File: src/rtl/mw_add_ctrl_if.sv
// Requester-side handshake and operand/result bundle for the wide add/sub sequencer.
interface mw_add_ctrl_if #(
  parameter int unsigned SIZE  = 4,
  parameter int unsigned WORDS = 4
) ();
  localparam int unsigned W = SIZE * WORDS;

  logic         start;
  logic         sub;
  logic [W-1:0] a;
  logic [W-1:0] b;
  logic         ci;
  logic         busy;
  logic         done;
  logic [W-1:0] sum;
  logic         co;
  logic         ovf;

  modport master (
    output start, sub, a, b, ci,
    input  busy, done, sum, co, ovf
  );

  modport slave (
    input  start, sub, a, b, ci,
    output busy, done, sum, co, ovf
  );
endinterface

File: src/rtl/mw_add_ctrl.sv
// Wide adder/subtractor that reuses one SIZE-bit ripple slice, one slice per cycle, LSB first.
// The slice also exposes its carry into the MSB so the sequencer can derive signed overflow.
module fa_multi_bit #(
  parameter int unsigned SIZE = 4
) (
  input  logic [SIZE-1:0] a_i,
  input  logic [SIZE-1:0] b_i,
  input  logic            ci_i,
  output logic [SIZE-1:0] s_o,
  output logic            co_o,
  output logic            c_msb_o
);
  logic [SIZE:0] c;

  always_comb begin
    c    = '0;
    s_o  = '0;
    c[0] = ci_i;
    for (int i = 0; i < int'(SIZE); i++) begin
      s_o[i]  = a_i[i] ^ b_i[i] ^ c[i];
      c[i+1]  = (a_i[i] & b_i[i]) | (a_i[i] & c[i]) | (b_i[i] & c[i]);
    end
    co_o    = c[SIZE];
    c_msb_o = c[SIZE-1];
  end
endmodule

module mw_add_ctrl #(
  parameter int unsigned SIZE  = 4,
  parameter int unsigned WORDS = 4
) (
  input  logic           clk,
  input  logic           rst,
  mw_add_ctrl_if.slave   bus
);
  localparam int unsigned W    = SIZE * WORDS;
  localparam int unsigned IdxW = (WORDS > 1) ? $clog2(WORDS) : 1;
  localparam logic [IdxW-1:0] LastIdx = IdxW'(WORDS - 1);

  typedef enum logic [1:0] {StIdle, StRun, StDone} state_e;

  state_e            state_q, state_d;
  logic [IdxW-1:0]   idx_q, idx_d;
  logic              carry_q, carry_d;
  logic [W-1:0]      opa_q, opa_d;
  logic [W-1:0]      opb_q, opb_d;
  logic [W-1:0]      sum_q, sum_d;
  logic              co_q, co_d;
  logic              ovf_q, ovf_d;

  logic [SIZE-1:0]   slice_a, slice_b, slice_s;
  logic              slice_co, slice_cmsb;

  assign slice_a = opa_q[idx_q*SIZE +: SIZE];
  assign slice_b = opb_q[idx_q*SIZE +: SIZE];

  fa_multi_bit #(
    .SIZE (SIZE)
  ) u_slice (
    .a_i     (slice_a),
    .b_i     (slice_b),
    .ci_i    (carry_q),
    .s_o     (slice_s),
    .co_o    (slice_co),
    .c_msb_o (slice_cmsb)
  );

  // State register
  always_ff @(posedge clk) begin
    if (rst) begin
      state_q <= StIdle;
    end else begin
      state_q <= state_d;
    end
  end

  // Next-state logic
  always_comb begin
    state_d = state_q;
    unique case (state_q)
      StIdle:  if (bus.start) state_d = StRun;
      StRun:   if (idx_q == LastIdx) state_d = StDone;
      StDone:  state_d = StIdle;
      default: state_d = StIdle;
    endcase
  end

  // Datapath next-state
  always_comb begin
    idx_d   = idx_q;
    carry_d = carry_q;
    opa_d   = opa_q;
    opb_d   = opb_q;
    sum_d   = sum_q;
    co_d    = co_q;
    ovf_d   = ovf_q;
    unique case (state_q)
      StIdle: begin
        if (bus.start) begin
          opa_d   = bus.a;
          // Subtract as a + ~b + 1; the add carry-in is ignored.
          opb_d   = bus.sub ? ~bus.b : bus.b;
          carry_d = bus.sub ? 1'b1 : bus.ci;
          idx_d   = '0;
          sum_d   = '0;
          co_d    = 1'b0;
          ovf_d   = 1'b0;
        end
      end
      StRun: begin
        sum_d[idx_q*SIZE +: SIZE] = slice_s;
        carry_d = slice_co;
        if (idx_q == LastIdx) begin
          co_d  = slice_co;
          ovf_d = slice_cmsb ^ slice_co;
        end else begin
          idx_d = idx_q + 1'b1;
        end
      end
      default: ;
    endcase
  end

  always_ff @(posedge clk) begin
    if (rst) begin
      idx_q   <= '0;
      carry_q <= 1'b0;
      opa_q   <= '0;
      opb_q   <= '0;
      sum_q   <= '0;
      co_q    <= 1'b0;
      ovf_q   <= 1'b0;
    end else begin
      idx_q   <= idx_d;
      carry_q <= carry_d;
      opa_q   <= opa_d;
      opb_q   <= opb_d;
      sum_q   <= sum_d;
      co_q    <= co_d;
      ovf_q   <= ovf_d;
    end
  end

  // Outputs decode registered state only
  always_comb begin
    bus.busy = (state_q != StIdle);
    bus.done = (state_q == StDone);
    bus.sum  = sum_q;
    bus.co   = co_q;
    bus.ovf  = ovf_q;
  end
endmodule

File: src/flat_wrapper.sv
// flat-port wrapper written by rule: the top's interface ports become plain ports
module mw_add_ctrl_flat 
#(
  parameter int unsigned SIZE  = 4,
  parameter int unsigned WORDS = 4
)
  (clk, rst, bus_start, bus_sub, bus_a, bus_b, bus_ci, bus_busy, bus_done, bus_sum, bus_co, bus_ovf);
  mw_add_ctrl_if #(.SIZE(SIZE), .WORDS(WORDS)) bus_i ();
  input  logic clk;
  input  logic rst;
  input wire logic [$bits(bus_i.start)-1:0] bus_start;
  input wire logic [$bits(bus_i.sub)-1:0] bus_sub;
  input wire logic [$bits(bus_i.a)-1:0] bus_a;
  input wire logic [$bits(bus_i.b)-1:0] bus_b;
  input wire logic [$bits(bus_i.ci)-1:0] bus_ci;
  output wire logic [$bits(bus_i.busy)-1:0] bus_busy;
  output wire logic [$bits(bus_i.done)-1:0] bus_done;
  output wire logic [$bits(bus_i.sum)-1:0] bus_sum;
  output wire logic [$bits(bus_i.co)-1:0] bus_co;
  output wire logic [$bits(bus_i.ovf)-1:0] bus_ovf;
  assign bus_i.start = bus_start;
  assign bus_i.sub = bus_sub;
  assign bus_i.a = bus_a;
  assign bus_i.b = bus_b;
  assign bus_i.ci = bus_ci;
  assign bus_busy = bus_i.busy;
  assign bus_done = bus_i.done;
  assign bus_sum = bus_i.sum;
  assign bus_co = bus_i.co;
  assign bus_ovf = bus_i.ovf;
  mw_add_ctrl #(.SIZE(SIZE), .WORDS(WORDS)) u_core (.clk(clk), .rst(rst), .bus(bus_i));
endmodule
File: config.mk
export PLATFORM = asap7
export DESIGN_NAME = mw_add_ctrl_flat
export DESIGN_NICKNAME = d
export VERILOG_FILES = /design/src/rtl/mw_add_ctrl_if.sv /design/src/rtl/mw_add_ctrl.sv /design/src/flat_wrapper.sv
export SDC_FILE = /design/constraint.sdc
export NUM_CORES = 1
export LEC_CHECK = 0
export BUFFER_PORTS_ARGS = -buffer_cell BUFx4_ASAP7_75t_R
export CORE_MARGIN = 1
export CORE_UTILIZATION = 55
export CORNER = BC
export CTS_BUF_LIST = BUFx8_ASAP7_75t_R
export CTS_CLUSTER_DIAMETER = 15
export DETAILED_ROUTE_END_ITERATION = 8
export MAX_ROUTING_LAYER = M5
export PLACE_DENSITY = 0.85
export SYNTH_ARGS = -nofsm -noshare
export SYNTH_HDL_FRONTEND = slang
export SYNTH_SLANG_ARGS = --single-unit
File: constraint.sdc
# times in ps, capacitances in fF
create_clock -name clk -period 930 [get_ports clk]
set_input_delay 186 -clock clk [delete_from_list [all_inputs] [get_ports clk]]
set_output_delay 186 -clock clk [all_outputs]
set_load 5 [all_outputs]
# Word level (Yosys, flattened, before mapping)

Index checks and enable logic that the tools add are counted.

Logic and storage cells: 76
Latch bits: 0
Register bits after elaboration: 55
Memories: 0
Bits in writable memories: 0
Output and inout port bits: 20
Memory bits (read-only): 0
Input port bits: 37

Bitwise operators: 30
Multipliers: 0
Multiplexer cells: 18
Shift-type cells: 4
Magnitude comparators: 0
Add/subtract/negate cells: 2
Eq/ne operators: 6
Divide/modulo/power cells: 0
Reduce and logical (&&, ||, !) cells: 8

Operator list:

| kind                    | count |
|---|---|
| $neg 4->34              | 1 |
| $shift 4x34->16 const A | 1 |
| $shiftx 4x34->16        | 1 |
| $mux 16                 | 2 |
| $pmux 16 s2             | 1 |
| $shiftx 16x5->4         | 2 |
| $bwmux 16               | 1 |
| $not 16->16             | 1 |
| $and 1x1->1             | 12 |
| $xor 1x1->1             | 9 |
| $mux 2                  | 4 |
| $or 1x1->1              | 8 |
| $pmux 2 s2              | 2 |
| $pmux 1 s2              | 3 |
| $reduce_and 2->1        | 3 |
| $reduce_and 3->1        | 2 |
| $mux 1                  | 5 |
| $eq 2x2->1 const B      | 2 |
| $ne 2x2->1 const B      | 2 |
| $reduce_bool 2->1       | 2 |
| $add 2x1->2 const B     | 1 |
| $eq 2x1->1 const B      | 1 |
| $logic_not 2->1         | 1 |
| $ne 2x1->1 const B      | 1 |

# Longest topological paths before layout

Gate-level depths: netlist of run 1.

Depth after elaboration: 16
Mapped depth: 14
Mapped depth without buffers: 11

# Cells and area by module

A second synthesis of run 1 with hierarchy kept.

Cell total of the unflattened synthesis: 296
Area total of the unflattened synthesis: 39.351 um^2

By module, submodules not included:

| module       | cells each | times used | seq. area each (um^2) | area each (um^2) |
|---|---|---|---|---|
| mw_add_ctrl  | 284        | 1          | 16.038                | 37.952 |
| fa_multi_bit | 12         | 1          | 0.000                 | 1.400 |

# Least setup slack after synthesis of run 1

Ideal clock, no wire load.

Kind: register to register
Start point: register u_core.idx_q[1]
End point: register u_core.sum_q[7] (netlist: u_core.bus.sum[7])
Setup time: 9.1 ps
Cell stages (with the launch flop): 14
Buffers on the path: 3
Required time: 920.9 ps
Clock period less this slack: 328.9 ps
Data arrival time: 319.8 ps
Slack: 601.1 ps
Cells stage by stage: DFFHQNx1 BUFx6f BUFx2 NAND2x1 OA211x2 INVx1 OA21x2 FAx1 FAx1 FAx1 BUFx2 OR3x2 AND5x1 AO221x2

Word-level cells in the longest chain between the ends: 14
Elaborated cells between the ends (all ways): 30

RTL lines:

| element                            | RTL line                             | text |
|---|---|---|
| start: declaration                 | mw_add_ctrl.sv:43                    | `logic [IdxW-1:0] idx_q, idx_d;` |
| start signal: assignment           | mw_add_ctrl.sv:134                   | `idx_q <= idx_d;` |
| $shiftx 16x5->4 (on tied branches) | mw_add_ctrl.sv:54, mw_add_ctrl.sv:55 |  |
| $and 1x1->1                        | mw_add_ctrl.sv:21                    | `c[i+1] = (a_i[i] & b_i[i]) \| (a_i[i] & c[i]) \| (b_i[i] & c[i]);` |
| $or 1x1->1 (2 in a row)            | mw_add_ctrl.sv:21                    |  |
| $and 1x1->1                        | mw_add_ctrl.sv:21                    |  |
| $or 1x1->1 (2 in a row)            | mw_add_ctrl.sv:21                    |  |
| $and 1x1->1                        | mw_add_ctrl.sv:21                    |  |
| $or 1x1->1 (2 in a row)            | mw_add_ctrl.sv:21                    |  |
| $xor 1x1->1                        | mw_add_ctrl.sv:20                    | `s_o[i] = a_i[i] ^ b_i[i] ^ c[i];` |
| $shiftx 4x34->16                   | mw_add_ctrl.sv:111                   | `sum_d[idx_q*SIZE +: SIZE] = slice_s;` |
| $bwmux 16 (*)                      | mw_add_ctrl.sv:111                   |  |
| $pmux 16 s2 (*)                    | mw_add_ctrl.sv:97                    | `unique case (state_q)` |
| end signal: assignment             | mw_add_ctrl.sv:138                   | `sum_q <= sum_d;` |
| end: declaration                   | mw_add_ctrl.sv:47                    | `logic [W-1:0] sum_q, sum_d;` |

Every way passes the cells marked *; elsewhere a longest branch is shown, timed or not.
A chain may end at the register's enable or synchronous reset.

# Worst setup path after layout of run 1

Ends and elaborated chain as after synthesis.

==> qor_table.md, run 1 <==
| Metric | Reported | Unit |
|---|---|---|
| CP Launch Type | flip-flop | - |
| Detailed-route via count | 2957 | - |
| Final worst path period need | 410 | ps |
| I/O Buffers | 56 | - |
| Avg Synthesized Cell Area | 0.127 | µm² |
| Synthesized instance count | 339 | - |
| Worst hold start | u_core.bus.sum[9]$_SDFFE_PP0P_ | - |
| CTS tree | built | - |
| Number of clock sinks | 55 | - |
| Power Internal | 0.160 | mW |
| Proportion of total power due to net switching | 27.1 | % |
| Number of cells in the finished layout apart from fillers | 437 | - |
| Leakage | 32.7 | nW |
| Wire length of the first global-routing pass | 1290 | µm |
| Net Sw Power | 0.0595 | mW |
| Detailed placer's ending HPWL | 559 | µm |
| Post-synthesis cell type count | 35 | - |
| Pwr Total | 0.219 | mW |
| Maximum root-to-sink buffer count | 2 | - |
| Transition time of the tightest slew-check pin | 200 | ps |
| Placeable core region | 76.0 | µm² |
| Beginning of the worst register-to-register path | u_core.idx_q[1]$_SDFFE_PP0P_ | - |
| Relative contribution of the clock network to total power | 28.4 | % |
| Post-route clock period utilization | 44.1 | % |
| FMAX | 2440 | MHz |
| Yosys warnings | 1 | - |
| Count of inserted antenna diode cells | 0 | - |
| Routed WL per cell | 1.76 | µm |
| Clock-pin slew reported for the worst setup and hold paths after clock tree synthesis | 14 | ps |
| Vias/cell | 6.77 | - |
| Critical path cell sequence | INVx1, AO21x1, OA21x2, FAx1, FAx1, FAx1, OAI21x1, AND5x1, AO221x2 | - |
| Postcts setup bufs | 0 | - |
| Worst Clk Skew | 2.33 | ps |
| Final setup viols | 0 | - |
| Worst IR Drop VDD | 1220 | µV |
| Worst min path class | flip-flop to flip-flop | - |
| CP bufs+invs | 1 | - |
| Remaining DRCs | 0 | - |
| Chip height | 10.9 | µm |
| Status | finished clean | - |
| Maximum number of pins on one net before global-route repair | 49 | - |
| Cell Area, Synth | 43.2 | µm² |
| Arrival @ worst endpoint | 447 | ps |
| Layout filler cell count | 391 | - |
| Total of flip-flops plus latches after synthesis | 55 | - |
| Syn nets | 379 | - |
| Root Buffer | BUFx8_ASAP7_75t_R | - |
| Minimum setup slack among reg-to-reg paths | 520 | ps |
| Floorplan die area | 118 | µm² |
| Depth of the worst register-to-register path | 9 | - |
| Number of design-rule violations left by the first detailed-router iteration | 83 | - |
| PD cells | 4430 | mW/mm² |
| Total wirelength of the detailed-routed design | 767 | µm |
| Endpoint of the worst hold path | u_core.bus.sum[9]$_SDFFE_PP0P_ | - |
| I/O pin count | 57 | - |
| Setup repair after global routing missed its margin | no | - |
| Most prevalent standard cell on the critical path | FAx1_ASAP7_75t_R | - |
| Tightest slew margin relative to the limit | 37.5 | % |
| Area of the multi-input gates | 22.7 | µm² |
| Signed area change from the synthesized netlist to the final layout | 14.7 | % |
| Inserted Clock Buffers | 5 | - |
| Sequential-to-total area share from yosys stat | 37.1 | % |
| WHS | 45.3 | ps |
| Post-route ant nets | 0 | - |
| Final hold violation count | 0 | - |
| Final net count | 412 | - |
| Required arrival time at the worst endpoint | 967 | ps |
| Critical path type | flip-flop to flip-flop | - |
| Drt first pass iters | 4 | - |
| Final TNS setup | 0 | ps |
| Max cap viols | 0 | - |
| Initial cell density of the core | 56.8 | % |
| Placer's final routability congestion estimate | 0.581 | - |
| Post-cts repair resize count | 0 | - |
| Placed insts | 429 | - |
| Worst Hold Path Cells | 2 | - |
| Proportion of layout cells with a drive suffix above 1 | 40.2 | % |
| Share of power burned in registers | 46.6 | % |
| Cts-stage hold buffer count | 0 | - |
| Area of all sequential standard cells | 16.0 | µm² |
| Crit-path max FO | 32 | - |
| Total grt overflow | 0 | - |
| Nature of the critical path endpoint | flip-flop | - |
| Global-route usage over all layers | 10.5 | % |
| Vias in the first global route | 2854 | - |
| Number of levels in the clock H-tree | 2 | - |
| Kind of cell adding the most delay to the critical path | adder cells | - |
| DIE WIDTH | 10.9 | µm |
| Largest incremental delay on the critical path | 111 | ps |
| Crit-path slowest cell | DFFHQNx1_ASAP7_75t_R | - |
| Max-slew violation count | 0 | - |
| Clock latency at the later pin of the worst-skew pair | 38 | ps |
| Reg-to-reg endpoint | u_core.bus.sum[7]$_SDFFE_PP0P_ | - |
| Proportion of power drawn by combinational gates | 25.0 | % |
| Num rows | 32 | - |
[how the worst max path moves through the flow]
stage / startpoint / to / slack, ps / cells past startpoint
after floorplan: u_core.idx_q[1]$_SDFFE_PP0P_ / u_core.bus.sum[7]$_SDFFE_PP0P_ / 601 / 13
after global placement: u_core.idx_q[1]$_SDFFE_PP0P_ / u_core.bus.sum[14]$_SDFFE_PP0P_ / 522 / 7
after detailed placement: u_core.idx_q[1]$_SDFFE_PP0P_ / u_core.bus.sum[14]$_SDFFE_PP0P_ / 517 / 7
after CTS: u_core.idx_q[1]$_SDFFE_PP0P_ / u_core.bus.sum[7]$_SDFFE_PP0P_ / 520 / 9
after global routing: u_core.idx_q[1]$_SDFFE_PP0P_ / u_core.bus.sum[7]$_SDFFE_PP0P_ / 501 / 9
final: u_core.idx_q[1]$_SDFFE_PP0P_ / u_core.bus.sum[7]$_SDFFE_PP0P_ / 520 / 9
[cells in the mapped netlist, drive strengths merged]
cell / number / share of area [%]
OR2: 3 / 0.61
AO21: 10 / 2.0
OA21: 8 / 1.9
OA211: 43 / 12
NAND2: 49 / 10
NOR2: 7 / 1.4
INV: 43 / 4.5
OAI21: 4 / 1.1
OR3: 20 / 4.1
AND3: 8 / 1.6
XOR2: 10 / 3.7
DFFHQN: 55 / 37
OA22: 1 / 0.34
OR5: 1 / 0.27
FA: 3 / 1.4
AND5: 2 / 0.54
BUF: 30 / 5.8
AO211: 1 / 0.54
NOR3: 1 / 0.37
AO221: 3 / 1.0
OAI22: 1 / 0.34
AND2: 10 / 2.0
XNOR2: 6 / 2.2
AO31: 1 / 0.54
AOI21: 8 / 2.2
AND4: 4 / 0.94
OR4: 3 / 0.71
AO32: 4 / 1.1
[layer usage]
layer	up-vias	part of all wire (%)	GRT usage [%]	wire length, µm
M3	179	49	16.2	375
M6	0	0	-	0
M2	1545	39	18.3	302
M5	0	3.4	2.67	26
M1	1200	-	-	-
M4	33	8.1	2.31	62
M7	-	0	-	0
[sequential cells by signal, summed over array words and instances, names as in the netlist]
name / flops
u_core.bus.sum: 16
u_core.bus.co: 1
u_core.state_q: 2
u_core.opb_q: 16
u_core.idx_q: 2
u_core.opa_q: 16
u_core.carry_q: 1
u_core.bus.ovf: 1
[area by class of cell]
cell class              count  share of cell area (%)
clock buffers               7                    2.47
clock inverters             1                  0.0882
inverters                  43                    3.91
multi-input cells         211                    45.9
flip-flops and latches     55                    32.4
well taps                  64                    3.76
repair buffers             56                    11.5
[through the flow]
| step | setup slack (ps) | utilization [%] | instance area (µm²) |
|---|---|---|---|
| CTS | 520 | 65.2 | 49.6 |
| detailed placement | 517 | 63.5 | 48.3 |
| global placement | 522 | 63.5 | 48.3 |
| finish | 520 | 65.2 | 49.6 |
| global route | 501 | 65.2 | 49.6 |
| floorplan | 601 | - | 43.2 |
[cell families after synthesis]
group,synth area share [%]
AND/OR/NAND/NOR,22.6
AO/OA/AOI/OAI,22.6
buffers and inverters,10.3
flip-flops,37.1
XOR/XNOR,5.94
adder cells (fa/ha/maj),1.42
[placed cells by master (no fill, tap or decap)]
cell type and instances:
BUFx4_ASAP7_75t_R 56, DFFHQNx1_ASAP7_75t_R 55, NAND2x1_ASAP7_75t_R 48, INVx1_ASAP7_75t_R 43, OA211x2_ASAP7_75t_R 43, OR3x1_ASAP7_75t_R 19, AO21x1_ASAP7_75t_R 10, AND2x2_ASAP7_75t_R 10
XOR2x2_ASAP7_75t_R 10, OA21x2_ASAP7_75t_R 8, AND3x1_ASAP7_75t_R 8, AOI21x1_ASAP7_75t_R 8, NOR2x1_ASAP7_75t_R 7, BUFx8_ASAP7_75t_R 7, XNOR2x2_ASAP7_75t_R 6, OAI21x1_ASAP7_75t_R 4
AND4x1_ASAP7_75t_R 4, AO32x1_ASAP7_75t_R 4, OR2x2_ASAP7_75t_R 3, OR4x1_ASAP7_75t_R 3, FAx1_ASAP7_75t_R 3, AND5x1_ASAP7_75t_R 2, AO221x1_ASAP7_75t_R 2, NAND2x2_ASAP7_75t_R 1
INVx5_ASAP7_75t_R 1, OR3x2_ASAP7_75t_R 1, AO221x2_ASAP7_75t_R 1, NOR3x1_ASAP7_75t_R 1, AO31x2_ASAP7_75t_R 1, OA22x2_ASAP7_75t_R 1, AO211x2_ASAP7_75t_R 1, OAI22x1_ASAP7_75t_R 1
OR5x1_ASAP7_75t_R 1
[power groups by stage]
stage	Clock (mW)	Sequential (mW)	Combinational (mW)
after floorplan	0	0.104	0.0468
after global placement	0	0.105	0.0539
after detailed placement	0	0.105	0.0545
after CTS	0.0628	0.102	0.0548
after global routing	0.0652	0.103	0.0571
final	0.0624	0.102	0.0548
[worst reg2reg max path, stage by stage, from the launching register on]
cell and delay, ps:
DFFHQNx1_ASAP7_75t_R 111, INVx1_ASAP7_75t_R 51, AO21x1_ASAP7_75t_R 25, OA21x2_ASAP7_75t_R 19, FAx1_ASAP7_75t_R 26, FAx1_ASAP7_75t_R 29, FAx1_ASAP7_75t_R 63, OAI21x1_ASAP7_75t_R 33
AND5x1_ASAP7_75t_R 28, AO221x2_ASAP7_75t_R 25
Power figures use the tool's default switching activity.
==> run 2: changes to the inputs <==
==> constraint.sdc (replaced) <==
# times in ps, capacitances in fF
create_clock -name clk -period 400 [get_ports clk]
set_input_delay 80 -clock clk [delete_from_list [all_inputs] [get_ports clk]]
set_output_delay 80 -clock clk [all_outputs]
set_load 5 [all_outputs]
==> qor_table.md, run 2 (synthesis results as in run 1) <==
| Metric | Reported | Unit | Change |
|---|---|---|---|
| Worst Clk Skew | 2.59 | ps | +0.264 ps |
| Crit-path slowest cell | FAx1_ASAP7_75t_R | - |  |
| Vias/cell | 6.67 | - | -1.4% |
| Placer's final routability congestion estimate | 0.605 | - | +4.1% |
| Drt first pass iters | 4 | - | unchanged |
| Global-route usage over all layers | 10.1 | % | -0.45 points |
| Leading cell type in the layout, fill and taps excluded | BUFx4_ASAP7_75t_R | - |  |
| Post-Route Utilization | 65.7 | % | +0.52 points |
| Final hold violation count | 0 | - | unchanged |
| Max-slew violation count | 0 | - | unchanged |
| I/O Buffers | 56 | - | unchanged |
| Remaining DRCs | 0 | - | unchanged |
| I/O pin count | 57 | - | unchanged |
| Root Buffer | BUFx8_ASAP7_75t_R | - |  |
| Initial cell density of the core | 56.8 | % | unchanged |
| Num rows | 32 | - | unchanged |
| Nature of the critical path endpoint | flip-flop | - |  |
| Most prevalent standard cell on the critical path | FAx1_ASAP7_75t_R | - |  |
| Maximum root-to-sink buffer count | 2 | - | unchanged |
| Routed wire length on M3 | 357 | µm | -4.8% |
| Crit-path max FO | 31 | - | -3.1% |
| Share of power burned in registers | 46.7 | % | about the same |
| Placeable core region | 76.0 | µm² | unchanged |
| Final setup viols | 0 | - | unchanged |
| Commonest cells after routing, fill and taps aside | BUFx4_ASAP7_75t_R, DFFHQNx1_ASAP7_75t_R, NAND2x1_ASAP7_75t_R, OA211x2_ASAP7_75t_R, INVx1_ASAP7_75t_R | - |  |
| Kind of cell adding the most delay to the critical path | adder cells | - |  |
| CTS tree | built | - |  |
| Detailed placer's ending HPWL | 552 | µm | -1.2% |
| Total grt overflow | 0 | - | unchanged |
| Post-cts repair resize count | 0 | - | unchanged |
| Largest incremental delay on the critical path | 62 | ps | -48 ps |
| Proportion of power drawn by combinational gates | 26.0 | % | +1.0 points |
| Tightest slew margin relative to the limit | 49.9 | % | +12 points |
| Vias in the first global route | 2854 | - | unchanged |
| Final worst path period need | 331 | ps | -78.7 ps |
| Transition time of the tightest slew-check pin | 160 | ps | -39.8 ps |
| Postcts setup bufs | 0 | - | unchanged |
| CP Launch Type | flip-flop | - |  |
| Total wirelength of the detailed-routed design | 733 | µm | -4.4% |
| Detailed-route via count | 2949 | - | -0.27% |
| Leakage | 33.3 | nW | +1.6% |
| Final TNS setup | 0 | ps | unchanged |
| FMAX | 3020 | MHz | +24% |
| Post-route standard cell area excluding fillers | 50.0 | µm² | +0.79% |
| Final net count | 417 | - | +1.2% |
| Floorplan die area | 118 | µm² | unchanged |
| Routed WL per cell | 1.66 | µm | -5.5% |
| Count of inserted antenna diode cells | 0 | - | unchanged |
| Placed Instance Area | 48.8 | µm² | +1.0% |
| Status | finished clean | - |  |
| Relative contribution of the clock network to total power | 27.2 | % | -1.2 points |
| Signed area change from the synthesized netlist to the final layout | 15.6 | % |  |
| Wl on M2 | 288 | µm | -4.6% |
| Cts-stage hold buffer count | 0 | - | unchanged |
| Arrival @ worst endpoint | 369 | ps | -78 ps |
| Post-route clock period utilization | 82.9 | % | +39 points |
| Post-route ant nets | 0 | - | unchanged |
| Maximum number of pins on one net before global-route repair | 32 | - | -35% |
| Proportion of total power due to net switching | 29.4 | % | +2.3 points |
| Required arrival time at the worst endpoint | 437 | ps | -529 ps |
| Critical path type | flip-flop to flip-flop | - |  |
| Number of design-rule violations left by the first detailed-router iteration | 105 | - | +27% |
| Net Sw Power | 0.148 | mW | +150% |
| Worst min path class | flip-flop to flip-flop | - |  |
| Critical path cell sequence | BUFx6f, AND2x2, AO21x1, OA21x2, FAx1, FAx1, FAx1, OAI21x1, AND5x1, AO221x2 | - |  |
| Wire length of the first global-routing pass | 1250 | µm | -3.0% |
| Pwr Total | 0.503 | mW | +130% |
| Number of clock sinks | 55 | - | unchanged |
| Setup repair after global routing missed its margin | no | - |  |
| Power Internal | 0.355 | mW | +120% |
| Worst IR Drop VDD | 3590 | µV | +190% |
| Proportion of layout cells with a drive suffix above 1 | 41.3 | % | +1.1 points |
| Inserted Clock Buffers | 5 | - | unchanged |
| PD cells | 10100 | mW/mm² | +130% |
| Clock latency at the later pin of the worst-skew pair | 39 | ps | about the same |
| CP bufs+invs | 1 | - | unchanged |
| Number of levels in the clock H-tree | 2 | - | unchanged |
| Chip height | 10.9 | µm | unchanged |
| Clock-pin slew reported for the worst setup and hold paths after clock tree synthesis | 15 | ps | about the same |
| M4 wire len | 57 | µm | -8.1% |
| DIE WIDTH | 10.9 | µm | unchanged |
| Max cap viols | 0 | - | unchanged |
| Uppermost layer routed | M5 | - |  |
-- run 2: cell type report --
| type | instances | area (µm²) |
|---|---|---|
| well taps | 64 | 1.87 |
| clock inverters | 3 | 0.292 |
| flip-flops and latches | 55 | 16.0 |
| inverters | 43 | 1.94 |
| fillers | 389 | 26.1 |
| repair buffers | 61 | 6.21 |
| multi-input cells | 211 | 22.7 |
| clock buffers | 5 | 0.875 |
-- run 2: final timing paths --
check	start	end	slack, ps	cells after the start
max	u_core.idx_q[1]$_SDFFE_PP0P_	u_core.bus.sum[7]$_SDFFE_PP0P_	69	10
min reg2reg	u_core.bus.sum[0]$_SDFFE_PP0P_	u_core.bus.sum[0]$_SDFFE_PP0P_	45	2
max reg2reg	u_core.idx_q[1]$_SDFFE_PP0P_	u_core.bus.sum[7]$_SDFFE_PP0P_	69	10
min	u_core.bus.sum[0]$_SDFFE_PP0P_	u_core.bus.sum[0]$_SDFFE_PP0P_	45	2
-- run 2: power groups by stage --
stage / Sequential, mW / Clock (mW) / Combinational [mW]
after floorplan: 0.241 / 0 / 0.109
after CTS: 0.235 / 0.139 / 0.131
after detailed placement: 0.242 / 0 / 0.131
after global routing: 0.236 / 0.144 / 0.136
final: 0.235 / 0.137 / 0.131
after global placement: 0.242 / 0 / 0.129
-- run 2: stage by stage --
| step | worst slack, ps | hold slack (ps) | std cells |
|---|---|---|---|
| 5_1_grt | 59.7 | 46.9 | 442 |
| 6_report | 68.6 | 45.2 | 442 |
| 3_3_place_gp | 75.5 | 44.5 | 434 |
| 4_1_cts | 73.7 | 45.1 | 442 |
| 3_5_place_dp | 69.7 | 44.5 | 434 |
| 2_1_floorplan | 71.1 | 43.6 | 339 |
-- run 2: routing by layer --
layer	global-route usage, %	vias up
M7	-	-
M4	2.17	37
M5	2.43	0
M3	15.5	168
M2	17.6	1534
M1	-	1210
M6	-	0
-- run 2: tightest hold or removal path, delay by kind of cell, from the launching register on --
family	cells	cell delay (ps)
simple gates	1	13
flops	1	37
compound gates	1	7
